**src/rtl/imem_prog_loader_pkg.sv**
```systemverilog
// Shared definitions for the instruction-memory program loader: FSM state
// encoding and parameter defaults.
package imem_prog_loader_pkg;

    localparam int unsigned DEF_MEM_DEPTH   = 4096;
    localparam logic [7:0]  DEF_SYNC_BYTE   = 8'hA5;
    localparam int unsigned DEF_GAP_TIMEOUT = 100000;

    typedef enum logic [3:0] {
        S_IDLE,
        S_ADDR_H,
        S_ADDR_L,
        S_CNT_H,
        S_CNT_L,
        S_DATA_H,
        S_DATA_L,
        S_CSUM,
        S_FINISH
    } loader_state_e;

endpackage

```
**src/rtl/imem_prog_loader_gap_timer.sv**
```systemverilog
// Inter-byte gap timer: counts idle cycles while enabled, restarts on clear,
// and flags expiry once the count reaches TIMEOUT.
module loader_gap_timer #(
    parameter int unsigned TIMEOUT = 100000
) (
    input  logic clk,
    input  logic reset,
    input  logic i_clear,
    input  logic i_enable,
    output logic o_expire
);

    localparam int unsigned CW = $clog2(TIMEOUT + 1);

    logic [CW-1:0] r_cnt;

    always_ff @(posedge clk or negedge reset) begin
        if (!reset) begin
            r_cnt <= '0;
        end else if (!i_enable || i_clear) begin
            r_cnt <= '0;
        end else if (r_cnt != CW'(TIMEOUT)) begin
            r_cnt <= r_cnt + CW'(1);
        end
    end

    assign o_expire = i_enable && (r_cnt == CW'(TIMEOUT));

endmodule

```
**src/rtl/imem_prog_loader.sv**
```systemverilog
// Program-image loader: unpacks a UART byte frame into 16-bit instruction writes.
// Define IMEM_LOADER_CHECKSUM_EN to require a trailing XOR checksum byte.
module imem_prog_loader
    import imem_prog_loader_pkg::*;
#(
    parameter int unsigned MEM_DEPTH   = DEF_MEM_DEPTH,
    parameter logic [7:0]  SYNC_BYTE   = DEF_SYNC_BYTE,
    parameter int unsigned GAP_TIMEOUT = DEF_GAP_TIMEOUT
) (
    input  logic        clk,
    input  logic        reset,
    input  logic [7:0]  rx_data,
    input  logic        rx_valid,
    output logic        wr_en,
    output logic [15:0] wr_addr,
    output logic [15:0] wr_data,
    output logic        load_busy,
    output logic        load_done,
    output logic        load_err,
    output logic [15:0] boot_pc
);

`ifdef IMEM_LOADER_CHECKSUM_EN
    localparam loader_state_e END_STATE = S_CSUM;
`else
    localparam loader_state_e END_STATE = S_FINISH;
`endif

    loader_state_e r_state, w_state_nxt;
    logic [15:0] r_start, w_start_nxt;
    logic [15:0] r_addr, w_addr_nxt;
    logic [15:0] r_rem, w_rem_nxt;
    logic [7:0]  r_hi, w_hi_nxt;
    logic        r_wr_en, w_wr_en_nxt;
    logic [15:0] r_wr_addr, w_wr_addr_nxt;
    logic [15:0] r_wr_data, w_wr_data_nxt;
    logic        r_busy, w_busy_nxt;
    logic        r_done, w_done_nxt;
    logic        r_err, w_err_nxt;
    logic [15:0] r_boot_pc, w_boot_nxt;
    logic [15:0] w_cnt;
    logic        w_fits;
    logic        w_expire;
`ifdef IMEM_LOADER_CHECKSUM_EN
    logic [7:0]  r_csum, w_csum_nxt;
`endif

    loader_gap_timer #(
        .TIMEOUT (GAP_TIMEOUT)
    ) u_gap_timer (
        .clk      (clk),
        .reset    (reset),
        .i_clear  (rx_valid),
        .i_enable (r_state != S_IDLE),
        .o_expire (w_expire)
    );

    // 17-bit sum so a start near 0xFFFF cannot wrap into range.
    assign w_cnt  = {r_rem[15:8], rx_data};
    assign w_fits = ({1'b0, r_start} + {1'b0, w_cnt}) <= 17'(MEM_DEPTH);

    always_ff @(posedge clk or negedge reset) begin
        if (!reset) begin
            r_state   <= S_IDLE;
            r_start   <= '0;
            r_addr    <= '0;
            r_rem     <= '0;
            r_hi      <= '0;
            r_wr_en   <= 1'b0;
            r_wr_addr <= '0;
            r_wr_data <= '0;
            r_busy    <= 1'b0;
            r_done    <= 1'b0;
            r_err     <= 1'b0;
            r_boot_pc <= '0;
`ifdef IMEM_LOADER_CHECKSUM_EN
            r_csum    <= '0;
`endif
        end else begin
            r_state   <= w_state_nxt;
            r_start   <= w_start_nxt;
            r_addr    <= w_addr_nxt;
            r_rem     <= w_rem_nxt;
            r_hi      <= w_hi_nxt;
            r_wr_en   <= w_wr_en_nxt;
            r_wr_addr <= w_wr_addr_nxt;
            r_wr_data <= w_wr_data_nxt;
            r_busy    <= w_busy_nxt;
            r_done    <= w_done_nxt;
            r_err     <= w_err_nxt;
            r_boot_pc <= w_boot_nxt;
`ifdef IMEM_LOADER_CHECKSUM_EN
            r_csum    <= w_csum_nxt;
`endif
        end
    end

    always_comb begin
        w_state_nxt   = r_state;
        w_start_nxt   = r_start;
        w_addr_nxt    = r_addr;
        w_rem_nxt     = r_rem;
        w_hi_nxt      = r_hi;
        w_wr_en_nxt   = 1'b0;
        w_wr_addr_nxt = r_wr_addr;
        w_wr_data_nxt = r_wr_data;
        w_busy_nxt    = r_busy;
        w_done_nxt    = 1'b0;
        w_err_nxt     = 1'b0;
        w_boot_nxt    = r_boot_pc;
`ifdef IMEM_LOADER_CHECKSUM_EN
        w_csum_nxt    = r_csum;
        if (rx_valid && (r_state inside {S_ADDR_H, S_ADDR_L, S_CNT_H, S_CNT_L, S_DATA_H, S_DATA_L}))
            w_csum_nxt = r_csum ^ rx_data;
`endif
        // Timeout wins over a byte arriving in the same cycle.
        if (w_expire) begin
            w_state_nxt = S_IDLE;
            w_busy_nxt  = 1'b0;
            w_err_nxt   = 1'b1;
        end else begin
            case (r_state)
                S_IDLE: begin
                    if (rx_valid && rx_data == SYNC_BYTE) begin
                        w_state_nxt = S_ADDR_H;
                        w_busy_nxt  = 1'b1;
`ifdef IMEM_LOADER_CHECKSUM_EN
                        w_csum_nxt  = '0;
`endif
                    end
                end
                S_ADDR_H: if (rx_valid) begin
                    w_start_nxt[15:8] = rx_data;
                    w_state_nxt       = S_ADDR_L;
                end
                S_ADDR_L: if (rx_valid) begin
                    w_start_nxt[7:0] = rx_data;
                    w_state_nxt      = S_CNT_H;
                end
                S_CNT_H: if (rx_valid) begin
                    w_rem_nxt[15:8] = rx_data;
                    w_state_nxt     = S_CNT_L;
                end
                S_CNT_L: if (rx_valid) begin
                    if (!w_fits) begin
                        w_state_nxt = S_IDLE;
                        w_busy_nxt  = 1'b0;
                        w_err_nxt   = 1'b1;
                    end else begin
                        w_rem_nxt   = w_cnt;
                        w_addr_nxt  = r_start;
                        w_state_nxt = (w_cnt == 16'd0) ? END_STATE : S_DATA_H;
                    end
                end
                S_DATA_H: if (rx_valid) begin
                    w_hi_nxt    = rx_data;
                    w_state_nxt = S_DATA_L;
                end
                S_DATA_L: if (rx_valid) begin
                    w_wr_en_nxt   = 1'b1;
                    w_wr_addr_nxt = r_addr;
                    w_wr_data_nxt = {r_hi, rx_data};
                    w_addr_nxt    = r_addr + 16'd1;
                    w_rem_nxt     = r_rem - 16'd1;
                    w_state_nxt   = (r_rem == 16'd1) ? END_STATE : S_DATA_H;
                end
`ifdef IMEM_LOADER_CHECKSUM_EN
                S_CSUM: if (rx_valid) begin
                    w_state_nxt = S_IDLE;
                    w_busy_nxt  = 1'b0;
                    if (rx_data == r_csum) begin
                        w_done_nxt = 1'b1;
                        w_boot_nxt = r_start;
                    end else begin
                        w_err_nxt  = 1'b1;
                    end
                end
`endif
                S_FINISH: begin
                    w_state_nxt = S_IDLE;
                    w_busy_nxt  = 1'b0;
                    w_done_nxt  = 1'b1;
                    w_boot_nxt  = r_start;
                end
                default: w_state_nxt = S_IDLE;
            endcase
        end
    end

    assign wr_en     = r_wr_en;
    assign wr_addr   = r_wr_addr;
    assign wr_data   = r_wr_data;
    assign load_busy = r_busy;
    assign load_done = r_done;
    assign load_err  = r_err;
    assign boot_pc   = r_boot_pc;

endmodule

```
**config.mk**
```make
export PLATFORM = asap7
export DESIGN_NAME = imem_prog_loader
export DESIGN_NICKNAME = d
export VERILOG_FILES = /design/src/rtl/imem_prog_loader_pkg.sv /design/src/rtl/imem_prog_loader_gap_timer.sv /design/src/rtl/imem_prog_loader.sv
export SDC_FILE = /design/constraint.sdc
export NUM_CORES = 1
export LEC_CHECK = 0
export ABC_CLOCK_PERIOD_IN_PS = 440
export BUFFER_PORTS_ARGS = -buffer_cell BUFx2_ASAP7_75t_R
export CAP_MARGIN = 20
export CORE_MARGIN = 1.5
export CORE_UTILIZATION = 45
export CORNER = BC
export CTS_BUF_LIST = BUFx2_ASAP7_75t_R BUFx4_ASAP7_75t_R BUFx8_ASAP7_75t_R
export CTS_CLUSTER_SIZE = 10
export DETAILED_ROUTE_END_ITERATION = 8
export PLACE_DENSITY = 0.75
export SLEW_MARGIN = 20
export SYNTH_ARGS = -nofsm -noshare
export SYNTH_HDL_FRONTEND = slang
export SYNTH_SLANG_ARGS = --single-unit
```
**constraint.sdc**
```tcl
# times in ps, capacitances in fF
create_clock -name clk -period 440 [get_ports clk]
set_input_delay 44 -clock clk [delete_from_list [all_inputs] [get_ports clk]]
set_output_delay 44 -clock clk [all_outputs]
set_load 5 [all_outputs]
```
* Word level (Yosys, flattened, before mapping)
Cells that the tools add are included.
W data, S select, Z words.
** Cells by class
- Add/sub/neg operators :: 4
- Order comparisons :: 1
- Equality and inequality tests :: 23
- Mux-type cells :: 38
- Bitwise operators :: 2
- Reductions and logical operators :: 20
** Operators with widths (count)
- $mux W16 :: 4
- $mux W4 :: 11
- $mux W17 :: 2
- $pmux W16 S2 :: 1
- $pmux W4 S7 :: 1
- $mux W8 :: 3
- $ne A3 B2 Y1 const B :: 8
- $pmux W8 S3 :: 1
- $add A16 B16 Y17 :: 1
- $add A17 B1 Y17 const B :: 1
- $eq A17 B17 Y1 const B :: 1
- $le A17 B13 Y1 const B :: 1
- $ne A17 B17 Y1 const B :: 1
- $add A16 B1 Y16 const B :: 1
- $eq A16 B1 Y1 const B :: 1
- $logic_not A16 Y1 :: 1
- $pmux W8 S2 :: 1
- $sub A16 B1 Y16 const B :: 1
- $mux W1 :: 13
- $eq A4 B3 Y1 const B :: 3
- $reduce_and A3 Y1 :: 4
- $reduce_and A5 Y1 :: 2
- $eq A4 B2 Y1 const B :: 2
- $eq A8 B8 Y1 const B :: 1
- 14 further kinds :: 22
** Storage, ports and cells
- Register bits :: 129
- Input port bits :: 11
- Logic and storage cells :: 103

* Logic depth before layout (Yosys ltp)
Gate-level depths: netlist of the first run.
- Depth in word-level cells :: 6
- Depth in mapped cells :: 14
- Depth with buffers taken out :: 11

* Hierarchy
Synthesis of the first run repeated with hierarchy kept, for this count alone.
** Unflattened totals
- Cells, all modules :: 838
- Area, all modules :: 116.902 µm²
** Modules (own cells, without submodules)
- imem_prog_loader :: instances 1, cells an instance 749, area an instance 103.154 µm², sequential area each 42.457 µm²
- loader_gap_timer :: instances 1, cells an instance 89, area an instance 13.749 µm², sequential area each 6.444 µm²

* Least setup slack after synthesis of the first run
OpenSTA, ideal clock, no wires.
- Path type :: flip-flop to flip-flop
- Start point :: reg u_gap_timer.r_cnt[0]
- End point :: reg u_gap_timer.r_cnt[16]
- Library setup time :: 14.6 ps
- Data arrival time :: 321.6 ps
- Data required time :: 425.4 ps
- Path slack :: 103.8 ps
- Stages on the path, launching flop included :: 12
- Path buffers :: 0
- Period minus slack after synthesis :: 336.2 ps
- Cell sequence :: DFFASRHQNx1 -> OR4x1 -> OR3x1 -> OR2x2 -> OR3x1 -> OR2x2 -> OR3x1 -> OR2x2 -> OR3x1 -> OR2x2 -> XOR2x2 -> AND2x4
** On the way
- Cells in the longest elaborated chain, start to end :: 3
- Elaborated cells between the ends (all ways) :: 5
- Classes of those cells :: 1 x add/sub; 1 x eq/ne; 2 x mux; 1 x reduce/logical
** Ends and longest elaborated chain
- start, declared :: RTL line imem_prog_loader_gap_timer.sv:15 : logic [CW-1:0] r_cnt;
- start signal, assigned :: RTL line imem_prog_loader_gap_timer.sv:23 : r_cnt <= r_cnt + CW'(1);
- $add A17 B1 Y17 :: RTL line imem_prog_loader_gap_timer.sv:23
- $mux W17 :: RTL line imem_prog_loader_gap_timer.sv:22 : end else if (r_cnt != CW'(TIMEOUT)) begin
- $mux W17 :: RTL line imem_prog_loader_gap_timer.sv:20 : end else if (!i_enable || i_clear) begin
Several ways; a longest one is shown, not always the timed one. The select of a mux whose other input is x is not followed.
A chain may end at the register's enable or synchronous reset.

* Worst setup path after layout of the first run
- Start point :: reg r_rem[8]
- End point :: reg r_rem[6]
** On the way
- Cells in the longest elaborated chain, start to end :: 4
** Ends and longest elaborated chain
- start, declared :: RTL line imem_prog_loader.sv:32 : logic [15:0] r_rem, w_rem_nxt;
- start signal, assigned :: RTL line imem_prog_loader.sv:83 : r_rem <= w_rem_nxt;
- $add A16 B16 Y17 :: RTL line imem_prog_loader.sv:60 : assign w_fits = ({1'b0, r_start} + {1'b0, w_cnt}) <= 17'(MEM_DEPTH);
- $le A17 B13 Y1 :: RTL line imem_prog_loader.sv:60
- $ne A2 B2 Y1 (no source line)
- $reduce_and A5 Y1 (no source line)
Every way passes these cells.

==> results of run 1 <==
## where the power goes
| part | switching (mW) | leakage [nW] | internal, mW |
|---|---|---|---|
| registers | 0.165 | 14.6 | 0.595 |
| logic | 0.634 | 47.7 | 0.586 |
| clock network | 0.188 | 3.45 | 0.199 |
| total | 0.986 | 65.7 | 1.38 |
## worst max-delay path by stage
stage | startpoint | cells after the start | to | slack, ps
6_report | r_rem[8] | 11 | r_rem[6] | 79
5_1_grt | r_rem[8] | 11 | r_addr[8] | 73
4_1_cts | r_rem[8] | 11 | r_rem[6] | 85
3_5_place_dp | rx_data[5] | 12 | r_rem[6] | 79
3_3_place_gp | rx_data[5] | 12 | r_rem[6] | 83
2_1_floorplan | u_gap_timer.r_cnt[0] | 11 | u_gap_timer.r_cnt[16] | 104
## routing by layer
metal / GRT usage (%) / vias up / wire length [um]
M1: - / 3013 / -
M2: 18.76 / 4514 / 909
M3: 16.02 / 518 / 1174
M4: 2.675 / 64 / 265
M5: 1.732 / 0 / 55
M6: 0 / 0 / 0
M7: 0 / - / 0
## cell usage after synthesis (2+ instances only)
library cell  number
OR2x2             12
AO32x1            10
XNOR2x1            5
OA211x2            9
AND5x1             6
OR4x1             13
AO31x2             2
AND3x1            49
DFFASRHQNx1      129
NAND3x1            2
OAI22x1            4
AO22x1             3
AOI21x1           11
AND4x1            20
AND2x4             2
OA21x2            96
BUFx3              8
BUFx6f             4
AO21x1            46
XNOR2x2            9
OR3x1             53
BUFx2             35
AO221x2           10
INVx1            111
MAJx2             12
NAND2x1           71
AO221x1            4
NOR2x1            28
AND2x2            32
OAI21x1            7
XOR2x2            13
## worst register-to-register path, stage delays in order (launching register included)
cell and delay [ps]:
DFFASRHQNx1 60, XOR2x2 36, AND2x2 22, AO32x1 27, AO221x1 22, AO21x1 19
XNOR2x1 10, AND4x1 26, NAND3x1 14, OR4x1 48, NAND2x1 38, AO32x1 24
## metrics by stage
step | power (mW) | setup slack [ps]
floorplan | 1.819 | 103.8
global placement | 1.972 | 83.27
detailed placement | 1.980 | 79.32
CTS | 2.365 | 85.07
global route | 2.439 | 72.92
finish | 2.366 | 79.27
## state kept, by name, indices dropped and copies added, names as in the netlist
signal and cells:
boot_pc 16, load_busy 1, load_done 1, load_err 1
r_addr 16, r_hi 8, r_rem 16, r_start 16
r_state 4, u_gap_timer.r_cnt 17, wr_addr 16, wr_data 16
wr_en 1
## cell families after synthesis
logic type      Yosys count  share of synthesized area (%)
compound gates          205                          19.58
xor+xnor                 28                          4.040
fa+ha+maj                12                          1.390
buf+inv                 161                          7.900
flops                   129                          43.15
other cells               1                        0.03860
simple gates            294                          23.89
## layout make-up
type                       count  area [sq um]  share of cell area, %
clock buffer                  19         3.149                  2.461
clock inverter                12         1.429                  1.117
inverter                     113         5.001                  3.908
multi-input combinational    539         55.42                  43.31
sequential                   129         48.90                  38.22
tap                          116         3.383                  2.644
tie                          129         5.642                  4.410
timing repair buffer          67         5.030                  3.931
==> metrics.md, run 1 <==
| Metric | Value |
|---|---|
| Outcome | `complete, no violations` |
| Worst R2R Setup Slack | `79 ps` |
| Routed Antenna Nets | `0` |
| Seq/Total Area, Yosys | `43.15%` |
| Post-Syn Area | `about 110 sq um` |
| Final setup viols | `0` |
| Worst EP arrival | `roughly 400 ps` |
| Startpoint types | `register` |
| FF-to-FF End | `r_rem[6]` |
| Post-CTS sizing | `0` |
| CTS Hold Buffers Added | `0` |
| Postcts setup bufs | `0` |
| Fraction of layout cells with a size suffix above 1 | `30.26%` |
| CP max-delay cell | `DFFASRHQNx1` |
| Number of max-cap violations | `0` |
| Layout Cell Area excl Fill | `~130 sq um` |
| # IOs | `63` |
| GP Congestion | `0.5927` |
| Max clock buf depth | `2` |
| Crit-path max FO | `10` |
| Async S/R FF share, synth | `100.0%` |
| Critical-path cell list | `XOR2x2, AND2x2, AO32x1, AO221x1, AO21x1, XNOR2x1, AND4x1, NAND3x1, OR4x1, NAND2x1, AO32x1` |
| R2r startpoint | `r_rem[8]` |
| Total Neg Setup Slack | `0 ps` |
| Setup Skew | `between 4 and 5 ps` |
| Die W | `between 15 and 20 um` |
| Util after Layout | `between 50% and 60%` |
| LEAKAGE | `around 66 nW` |
| Max H-tree Level | `4` |
| Final WL | `2.404 mm` |
| Max IR drop VDD | `slightly below 7000 uV` |
| Synth Area per Inst | `between 0.1 and 0.15 sq um` |
| Syn. warnings | `1` |
| Post-Place Cell Area | `between 100 and 150 sq um` |
| Element type at the critical path end | `register` |
| Die span in y | `18.87 um` |
| Final Hold Fails | `0` |
| Post-layout minimum cycle time | `roughly 360 ps` |
| Rows | `58` |
| Core footprint | `between 200 and 250 sq um` |
| Fill count | `approximately 1300` |
| Crit path buf inv count | `0` |
| Area Growth Syn to Fin | `12.92%` |
| Pwr Density | `between 15000 and 20000 nW/um^2` |
| Post-synth top flop | `DFFASRHQNx1` |
| Hold WC Path Type | `input pin to async pin` |
| WS Path Type | `register to register` |
| Worst-path clk slew | `approximately 13 ps` |
| Critical Path RT | `a little under 500 ps` |
| Vias in the first global route | `7100` |
| DRC | `0` |
| Via density | `a little over 7` |
| GRT Total Usage | `between 8 and 9%` |
| DRT Pass-1 Iters | `6` |
| TritonCTS Buffers | `17` |
| First-pass GRT wire length | `3.724 mm` |
| Final Cycle Share | `81.98%` |
| Yosys cell types | `45` |
| Min Hold Slack | `5.898 ps` |
| Clk sink count | `approximately 130` |
| Largest cells by area after synthesis | `DFFASRHQNx1 (43%), OA21x2 (8.6%), NAND2x1 (5.5%)` |
| Register bit count reported by yosys | `roughly 130` |
| Placed Cells | `1093` |
| RSZ-0062 raised after global routing | `no` |
| Final Max Slew Viols | `0` |
| Total gr overflow | `0` |
| CP max stage delay | `60 ps` |
| HPWL Detailed | `~1.8 mm` |
| Highest clock rate | `between 2 and 3 GHz` |
| Die Area | `around 360 sq um` |
| Root Driver | `BUFx4` |
| Max-slew headroom | `40.53%` |
| Port Buf Inserts | `between 60 and 70` |
| Wirelength per Cell | `~2.1 um` |
| Worst-case reg-to-reg path depth | `11` |
| Post-synthesis cell count | `between 800 and 900` |
| Final nets | `1007` |
| Fin cells | `1124` |
| Top cell type's share of synthesized area | `about 43%` |
| Post-synth top area cell | `DFFASRHQNx1` |
| Largest net degree at the start of global routing | `70` |
| Number of diodes | `0` |
| Clk Latency, worst-skew pair | `~60 ps` |
| Worst slew pin tran | `between 150 and 200 ps` |
| CTS tree | `done` |
| Vias | `8109` |
| Initial Utilization | `between 40% and 50%` |
| Most frequent cell on the critical path | `AO32x1` |
| Most frequent cells in the layout | `DFFASRHQNx1 (129), TIEHIx1 (129), INVx1 (111)` |
| CP delay by family, top | `simple AND/OR/NAND/NOR gates` |
| DR iter-0 viols | `between 150 and 200` |
Power figures use the tool's default switching activity.
==> run 2, diff against run 1 <==
--- a/config.mk
+++ b/config.mk
@@ -5,7 +5,7 @@
 export SDC_FILE = /design/constraint.sdc
 export NUM_CORES = 1
 export LEC_CHECK = 0
-export ABC_CLOCK_PERIOD_IN_PS = 440
+export ABC_CLOCK_PERIOD_IN_PS = 340
 export BUFFER_PORTS_ARGS = -buffer_cell BUFx2_ASAP7_75t_R
 export CAP_MARGIN = 20
 export CORE_MARGIN = 1.5
==> constraint.sdc (replaced) <==
# times in ps, capacitances in fF
create_clock -name clk -period 340 [get_ports clk]
set_input_delay 34 -clock clk [delete_from_list [all_inputs] [get_ports clk]]
set_output_delay 34 -clock clk [all_outputs]
set_load 5 [all_outputs]
==> run 2 against run 1 <==
  * The flow now finishes with violations (hold timing)
  * Fmax rose by 7.4%
  * Via count rose by 3.1%
  * Core utilization rose by 1.4 points
  * Total power rose by 33%
  * Highest routed layer is now M6
  * Largest power group unchanged
==> metrics.md, run 2 (synthesis results as in run 1) <==
| Metric | Value |
|---|---|
| Outcome | `complete, but fails checks` |
| Violated checks | `hold timing` |
| Post-Place Cell Area | `126.3 sq um (+2.4%)` |
| Clk sink count | `129 (unchanged)` |
| Routed Antenna Nets | `0 (unchanged)` |
| Final Max Slew Viols | `0 (unchanged)` |
| Die Area | `356.0 sq um (unchanged)` |
| Via density | `7.190 (-0.34%)` |
| Worst slew pin tran | `152.3 ps (-38.00 ps)` |
| Final setup viols | `0 (unchanged)` |
| Wirelength per Cell | `2.145 um (+0.31%)` |
| Most frequent cells in the layout | `DFFASRHQNx1 (129), TIEHIx1 (129), INVx1 (111)` |
| Layout Cell Area excl Fill | `131.5 sq um (+2.8%)` |
| Placed Cells | `1126 (+3.0%)` |
| First-pass GRT wire length | `3.899 mm (+4.7%)` |
| M4 Wirelength | `280 um (+5.7%)` |
| Total Neg Setup Slack | `0 ps (unchanged)` |
| TritonCTS Buffers | `17 (unchanged)` |
| Core footprint | `247.8 sq um (unchanged)` |
| Post-layout minimum cycle time | `335.7 ps (-24.99 ps)` |
| Fin cells | `1163 (+3.5%)` |
| GP Congestion | `0.6107 (+3.0%)` |
| Crit-path max FO | `14 (+4)` |
| RSZ-0062 raised after global routing | `no` |
| Total power | `3.147 mW (+33%)` |
| Vias in the first global route | `7419 (+4.5%)` |
| Vias | `8362 (+3.1%)` |
| Number of diodes | `0 (unchanged)` |
| Reg with most FFs | `u_gap_timer.r_cnt` |
| DRC | `0 (unchanged)` |
| Area Growth Syn to Fin | `16.07%` |
| Fraction of layout cells with a size suffix above 1 | `33.05% (+2.8 points)` |
| CTS tree | `done` |
| Min Hold Slack | `-2.919 ps (-8.818 ps)` |
| Max IR drop VDD | `7863 uV (+17%)` |
| Startpoint types | `register` |
| Initial Utilization | `45.73% (unchanged)` |
| Max FFs per register | `17 (unchanged)` |
| DR iter-0 viols | `290 (+46%)` |
| Hold WC Path Type | `input pin to async pin` |
| Die span in y | `18.87 um (unchanged)` |
| Final Cycle Share | `98.75% (+17 points)` |
| Max H-tree Level | `4 (unchanged)` |
| Number of max-cap violations | `0 (unchanged)` |
| DRT Pass-1 Iters | `4 (-2)` |
| Die W | `18.87 um (unchanged)` |
| DR WL M3 | `1.247 mm (+6.2%)` |
| Fill count | `1256 (-2.0%)` |
| Max-slew headroom | `52.40% (+12 points)` |
| Rows | `58 (unchanged)` |
| HPWL Detailed | `1.832 mm (+4.3%)` |
| Highest clock rate | `2.978 GHz (+7.4%)` |
| GRT Total Usage | `8.431% (+0.42 points)` |
| Worst EP arrival | `390 ps (-15 ps)` |
| Setup Skew | `7.585 ps (+3.528 ps)` |
| WL M2 | `910 um (+0.11%)` |
| # IOs | `63 (unchanged)` |
| Final WL | `2.495 mm (+3.8%)` |
| Total gr overflow | `0 (unchanged)` |
| Final nets | `1045 (+3.8%)` |
| Largest net degree at the start of global routing | `74 (+5.7%)` |
| Postcts setup bufs | `0 (unchanged)` |
| Root Driver | `BUFx4` |
| LEAKAGE | `68.91 nW (+4.9%)` |
| Worst-path clk slew | `13 ps (about the same)` |
| Element type at the critical path end | `register` |
| Max clock buf depth | `2 (unchanged)` |
| Pwr Density | `23930 nW/um^2 (+29%)` |
| Critical Path RT | `394 ps (-90 ps)` |
| Clk Latency, worst-skew pair | `62 ps (+2 ps)` |
| Final Hold Fails | `4 (+4)` |
| Port Buf Inserts | `62 (unchanged)` |
| WS Path Type | `register to register` |
-- run 2: what timing repair did --
| action | CTS | global route |
|---|---|---|
| resized for setup | 0 | 2 |
| hold buffers | 4 | 1 |
| endpoints found under the setup margin | 0 | 7 |
| hold endpoints to repair | 22 | 1 |
-- run 2: per-layer routing --
| metal | track usage (%) | vias to the layer above | part of all wire (%) |
|---|---|---|---|
| M7 | 0 | - | 0 |
| M6 | 0 | 0 | 0.20 |
| M5 | 1.787 | 4 | 2.0 |
| M4 | 2.448 | 59 | 11 |
| M3 | 17.08 | 576 | 50 |
| M2 | 19.82 | 4632 | 36 |
| M1 | - | 3091 | - |
-- run 2: cell type report --
cell class	instances	area (sq um)	share of cell area (%)
multi-input combinational	539	55.49	42.19
sequential	129	48.90	37.18
timing repair buffer	105	8.340	6.341
tie	129	5.642	4.290
inverter	113	5.001	3.802
clock buffer	21	3.397	2.583
tap	116	3.383	2.572
clock inverter	11	1.371	1.042
-- run 2: metrics by stage --
step | setup WS [ps] | hold slack [ps] | util, %
2_1_floorplan | 3.818 | 17.10 | -
3_3_place_gp | 9.884 | 38.12 | 50.98
3_5_place_dp | 3.962 | 38.70 | 50.98
4_1_cts | 2.297 | 0.8609 | 53.02
5_1_grt | 0.4984 | 0.3730 | 53.08
6_report | 4.259 | -2.919 | 53.08
-- run 2: path summary, 6_finish.rpt --
check / slack [ps] / endpoint / startpoint / cells after the start
hold reg to reg: 40 / load_busy / load_busy / 1
setup reg to reg: 4 / r_addr[4] / r_start[6] / 11
setup / recovery: 4 / r_addr[4] / r_start[6] / 11
min in group clk: 3 / r_start[1] / rx_data[1] / 2
max in group asynchronous: 290 / r_addr[9] / reset / 3
hold / removal: -3 / u_gap_timer.r_cnt[7] / reset / 3
-- run 2: worst max-delay path, cell delays in order (launching register included) --
cell and delay, ps:
DFFASRHQNx1 55, INVx1 25, AO22x1 26, AO32x1 24, AOI21x1 15, OA21x2 22, XOR2x2 26, AND5x2 23
AOI21x1 13, OR4x2 45, AND2x4 25, AO221x2 27
-- run 2: power breakdown --
part / switching (mW) / total [mW] / leakage (nW) / internal [mW]
combinational: 0.881 / 1.69 / 50.7 / 0.809
sequential: 0.170 / 0.939 / 14.6 / 0.770
clock: 0.245 / 0.518 / 3.61 / 0.274
==> run 3, diff against run 2 <==
--- a/config.mk
+++ b/config.mk
@@ -6,7 +6,6 @@
 export NUM_CORES = 1
 export LEC_CHECK = 0
 export ABC_CLOCK_PERIOD_IN_PS = 340
-export BUFFER_PORTS_ARGS = -buffer_cell BUFx2_ASAP7_75t_R
 export CAP_MARGIN = 20
 export CORE_MARGIN = 1.5
 export CORE_UTILIZATION = 45
@@ -14,7 +13,8 @@
 export CTS_BUF_LIST = BUFx2_ASAP7_75t_R BUFx4_ASAP7_75t_R BUFx8_ASAP7_75t_R
 export CTS_CLUSTER_SIZE = 10
 export DETAILED_ROUTE_END_ITERATION = 8
-export PLACE_DENSITY = 0.75
+export DONT_BUFFER_PORTS = 1
+export PLACE_DENSITY = 0.73
 export SLEW_MARGIN = 20
 export SYNTH_ARGS = -nofsm -noshare
 export SYNTH_HDL_FRONTEND = slang
==> run 3 against run 2 <==
  * The flow now finishes without violations
  * Wire length up 2.2%
  * Total power down 2.9%
  * Combinational power down 5%
  * Flip-flop and latch count unchanged
  * Cell area down 2.8%
==> metrics.md, run 3 (synthesis results as in run 1) <==
| Metric | Value |
|---|---|
| # IOs | `63 (unchanged)` |
| GP Congestion | `0.6136 (+0.47%)` |
| Die Area | `356.0 sq um (unchanged)` |
| WS Path Type | `register to register` |
| Pwr Density | `23920 nW/um^2 (about the same)` |
| M4 Track Usage GR | `3.441% (+0.99 points)` |
| Worst slew pin tran | `153.0 ps (+0.7382 ps)` |
| Fraction of layout cells with a size suffix above 1 | `29.44% (-3.6 points)` |
| Root Driver | `BUFx4` |
| CTS tree | `done` |
| HPWL Detailed | `1.738 mm (-5.1%)` |
| First-pass GRT wire length | `3.896 mm (about the same)` |
| Total gr overflow | `0 (unchanged)` |
| Crit-path max FO | `6 (-8)` |
| M2 usage | `20.04% (+0.22 points)` |
| Critical path startpoint | `r_start[1]` |
| Die span in y | `18.87 um (unchanged)` |
| Final Max Slew Viols | `0 (unchanged)` |
| Vias | `8282 (-0.96%)` |
| Outcome | `complete, no violations` |
| Post-layout minimum cycle time | `335.4 ps (-0.3228 ps)` |
| Final setup viols | `0 (unchanged)` |
| Max clock buf depth | `2 (unchanged)` |
| Port Buf Inserts | `0 (-100%)` |
| Via density | `7.475 (+4.0%)` |
| Final nets | `991 (-5.2%)` |
| Clk sink count | `129 (unchanged)` |
| Reg with most FFs | `u_gap_timer.r_cnt` |
| Max-slew headroom | `52.17% (-0.23 points)` |
| Startpoint types | `register` |
| Rows | `58 (unchanged)` |
| Worst EP arrival | `379 ps (-11 ps)` |
| Pre-CTS WS | `8.059 ps (+4.097 ps)` |
| Initial Utilization | `45.73% (unchanged)` |
| R2r startpoint | `r_start[1]` |
| Grt M3 use | `16.75% (-0.33 points)` |
| Total Neg Setup Slack | `0 ps (unchanged)` |
| DRC | `0 (unchanged)` |
| Clk Latency, worst-skew pair | `62 ps (about the same)` |
| Max FFs per register | `17 (unchanged)` |
| Final WL | `2.549 mm (+2.2%)` |
| Number of max-cap violations | `0 (unchanged)` |
| TritonCTS Buffers | `17 (unchanged)` |
| Fill count | `1227 (-2.3%)` |
| Routed Antenna Nets | `0 (unchanged)` |
| Core footprint | `247.8 sq um (unchanged)` |
| Max IR drop VDD | `8929 uV (+14%)` |
| Die W | `18.87 um (unchanged)` |
| DR iter-0 viols | `218 (-25%)` |
| Element type at the critical path end | `register` |
| Vias in the first global route | `7087 (-4.5%)` |
| Final Hold Fails | `0 (-4)` |
| GRT Max-Usage Layer | `M2` |
| Area Growth Syn to Fin | `12.81%` |
| GRT Total Usage | `8.521% (+0.089 points)` |
| DRT Pass-1 Iters | `4 (unchanged)` |
| RSZ-0062 raised after global routing | `no` |
| Critical Path RT | `384 ps (-10 ps)` |
| Number of diodes | `0 (unchanged)` |
| Setup Skew | `7.822 ps (+0.2375 ps)` |
| Max H-tree Level | `4 (unchanged)` |
| LEAKAGE | `66.13 nW (-4.0%)` |
| Worst-path clk slew | `14 ps (about the same)` |
| Final setup margin | `4.582 ps (+0.3228 ps)` |
| Wirelength per Cell | `2.301 um (+7.2%)` |
| Highest clock rate | `2.981 GHz (about the same)` |
| Total power | `3.058 mW (-2.9%)` |
| Final Cycle Share | `98.65% (about the same)` |
| Most frequent cells in the layout | `DFFASRHQNx1 (129), TIEHIx1 (129), INVx1 (111)` |
| Largest net degree at the start of global routing | `130 (+76%)` |
| Hold WC Path Type | `input pin to register` |
| HP Start | `rx_data[5]` |
## run 3: cell types whose count changed in the layout (fill, tap and decap cells not counted), sizes merged
cell	change
BUF	-58
INV	+2
CKINVDC	+1
## run 3: cell type report
| type | instances | area (sq um) | share of cell area (%) |
|---|---|---|---|
| clock buffers | 17 | 2.901 | 2.270 |
| clock inverters | 14 | 1.939 | 1.517 |
| inverters | 113 | 5.001 | 3.912 |
| multi-input cells | 539 | 55.51 | 43.42 |
| flip-flops and latches | 129 | 48.90 | 38.25 |
| well taps | 116 | 3.383 | 2.646 |
| tie cells | 129 | 5.642 | 4.414 |
| repair buffers | 51 | 4.564 | 3.570 |
## run 3: timing repair
action	in CTS	in global routing
setup buffers	0	1
hold buffers	13	7
setup endpoints to repair	0	17
hold endpoints to repair	180	32
## run 3: critical path, stage by stage (launching register included)
cell and delay, ps:
DFFASRHQNx1 57, INVx2 13, AO22x2 20, AO31x2 21
AO32x2 29, XNOR2x1 17, AND4x1 25, AND5x2 30
AOI21x1 13, OR4x2 43, BUFx3 21, AND3x1 14
AOI21x1 9
## run 3: report_power, final
group	total, mW	internal (mW)	switching [mW]
clock network	0.510	0.249	0.261
registers	0.938	0.769	0.168
logic	1.61	0.750	0.860
total	3.06	1.77	1.29
## run 3: final timing paths
| check | cells past startpoint | slack [ps] | to |
|---|---|---|---|
| hold / removal | 2 | 0.3 | r_hi[5] |
| setup reg to reg | 12 | 5 | r_addr[1] |
| max in group asynchronous | 5 | 242 | wr_addr[8] |
| hold reg to reg | 1 | 42 | load_busy |
| setup / recovery | 12 | 5 | r_addr[1] |
| min in group asynchronous | 4 | 8 | load_done |
## run 3: per-stage QoR
stage	cells	hold slack (ps)	cell area (sq um)	utilization (%)
after CTS	1099	0.1889	126.8	51.19
after detailed placement	1055	25.08	120.9	48.81
final	1108	0.2666	127.8	51.59
after floorplan	958	17.10	118.9	-
after global placement	1055	24.98	120.9	48.81
after global routing	1108	0.1609	127.8	51.59
## run 3: routing by layer
layer	vias to the layer above	share of wire [%]	routed length, um
M7	-	0	0
M3	644	50	1263
M5	0	1.6	42
M6	0	0	0
M1	2982	-	-
M2	4591	35	890
M4	65	14	353
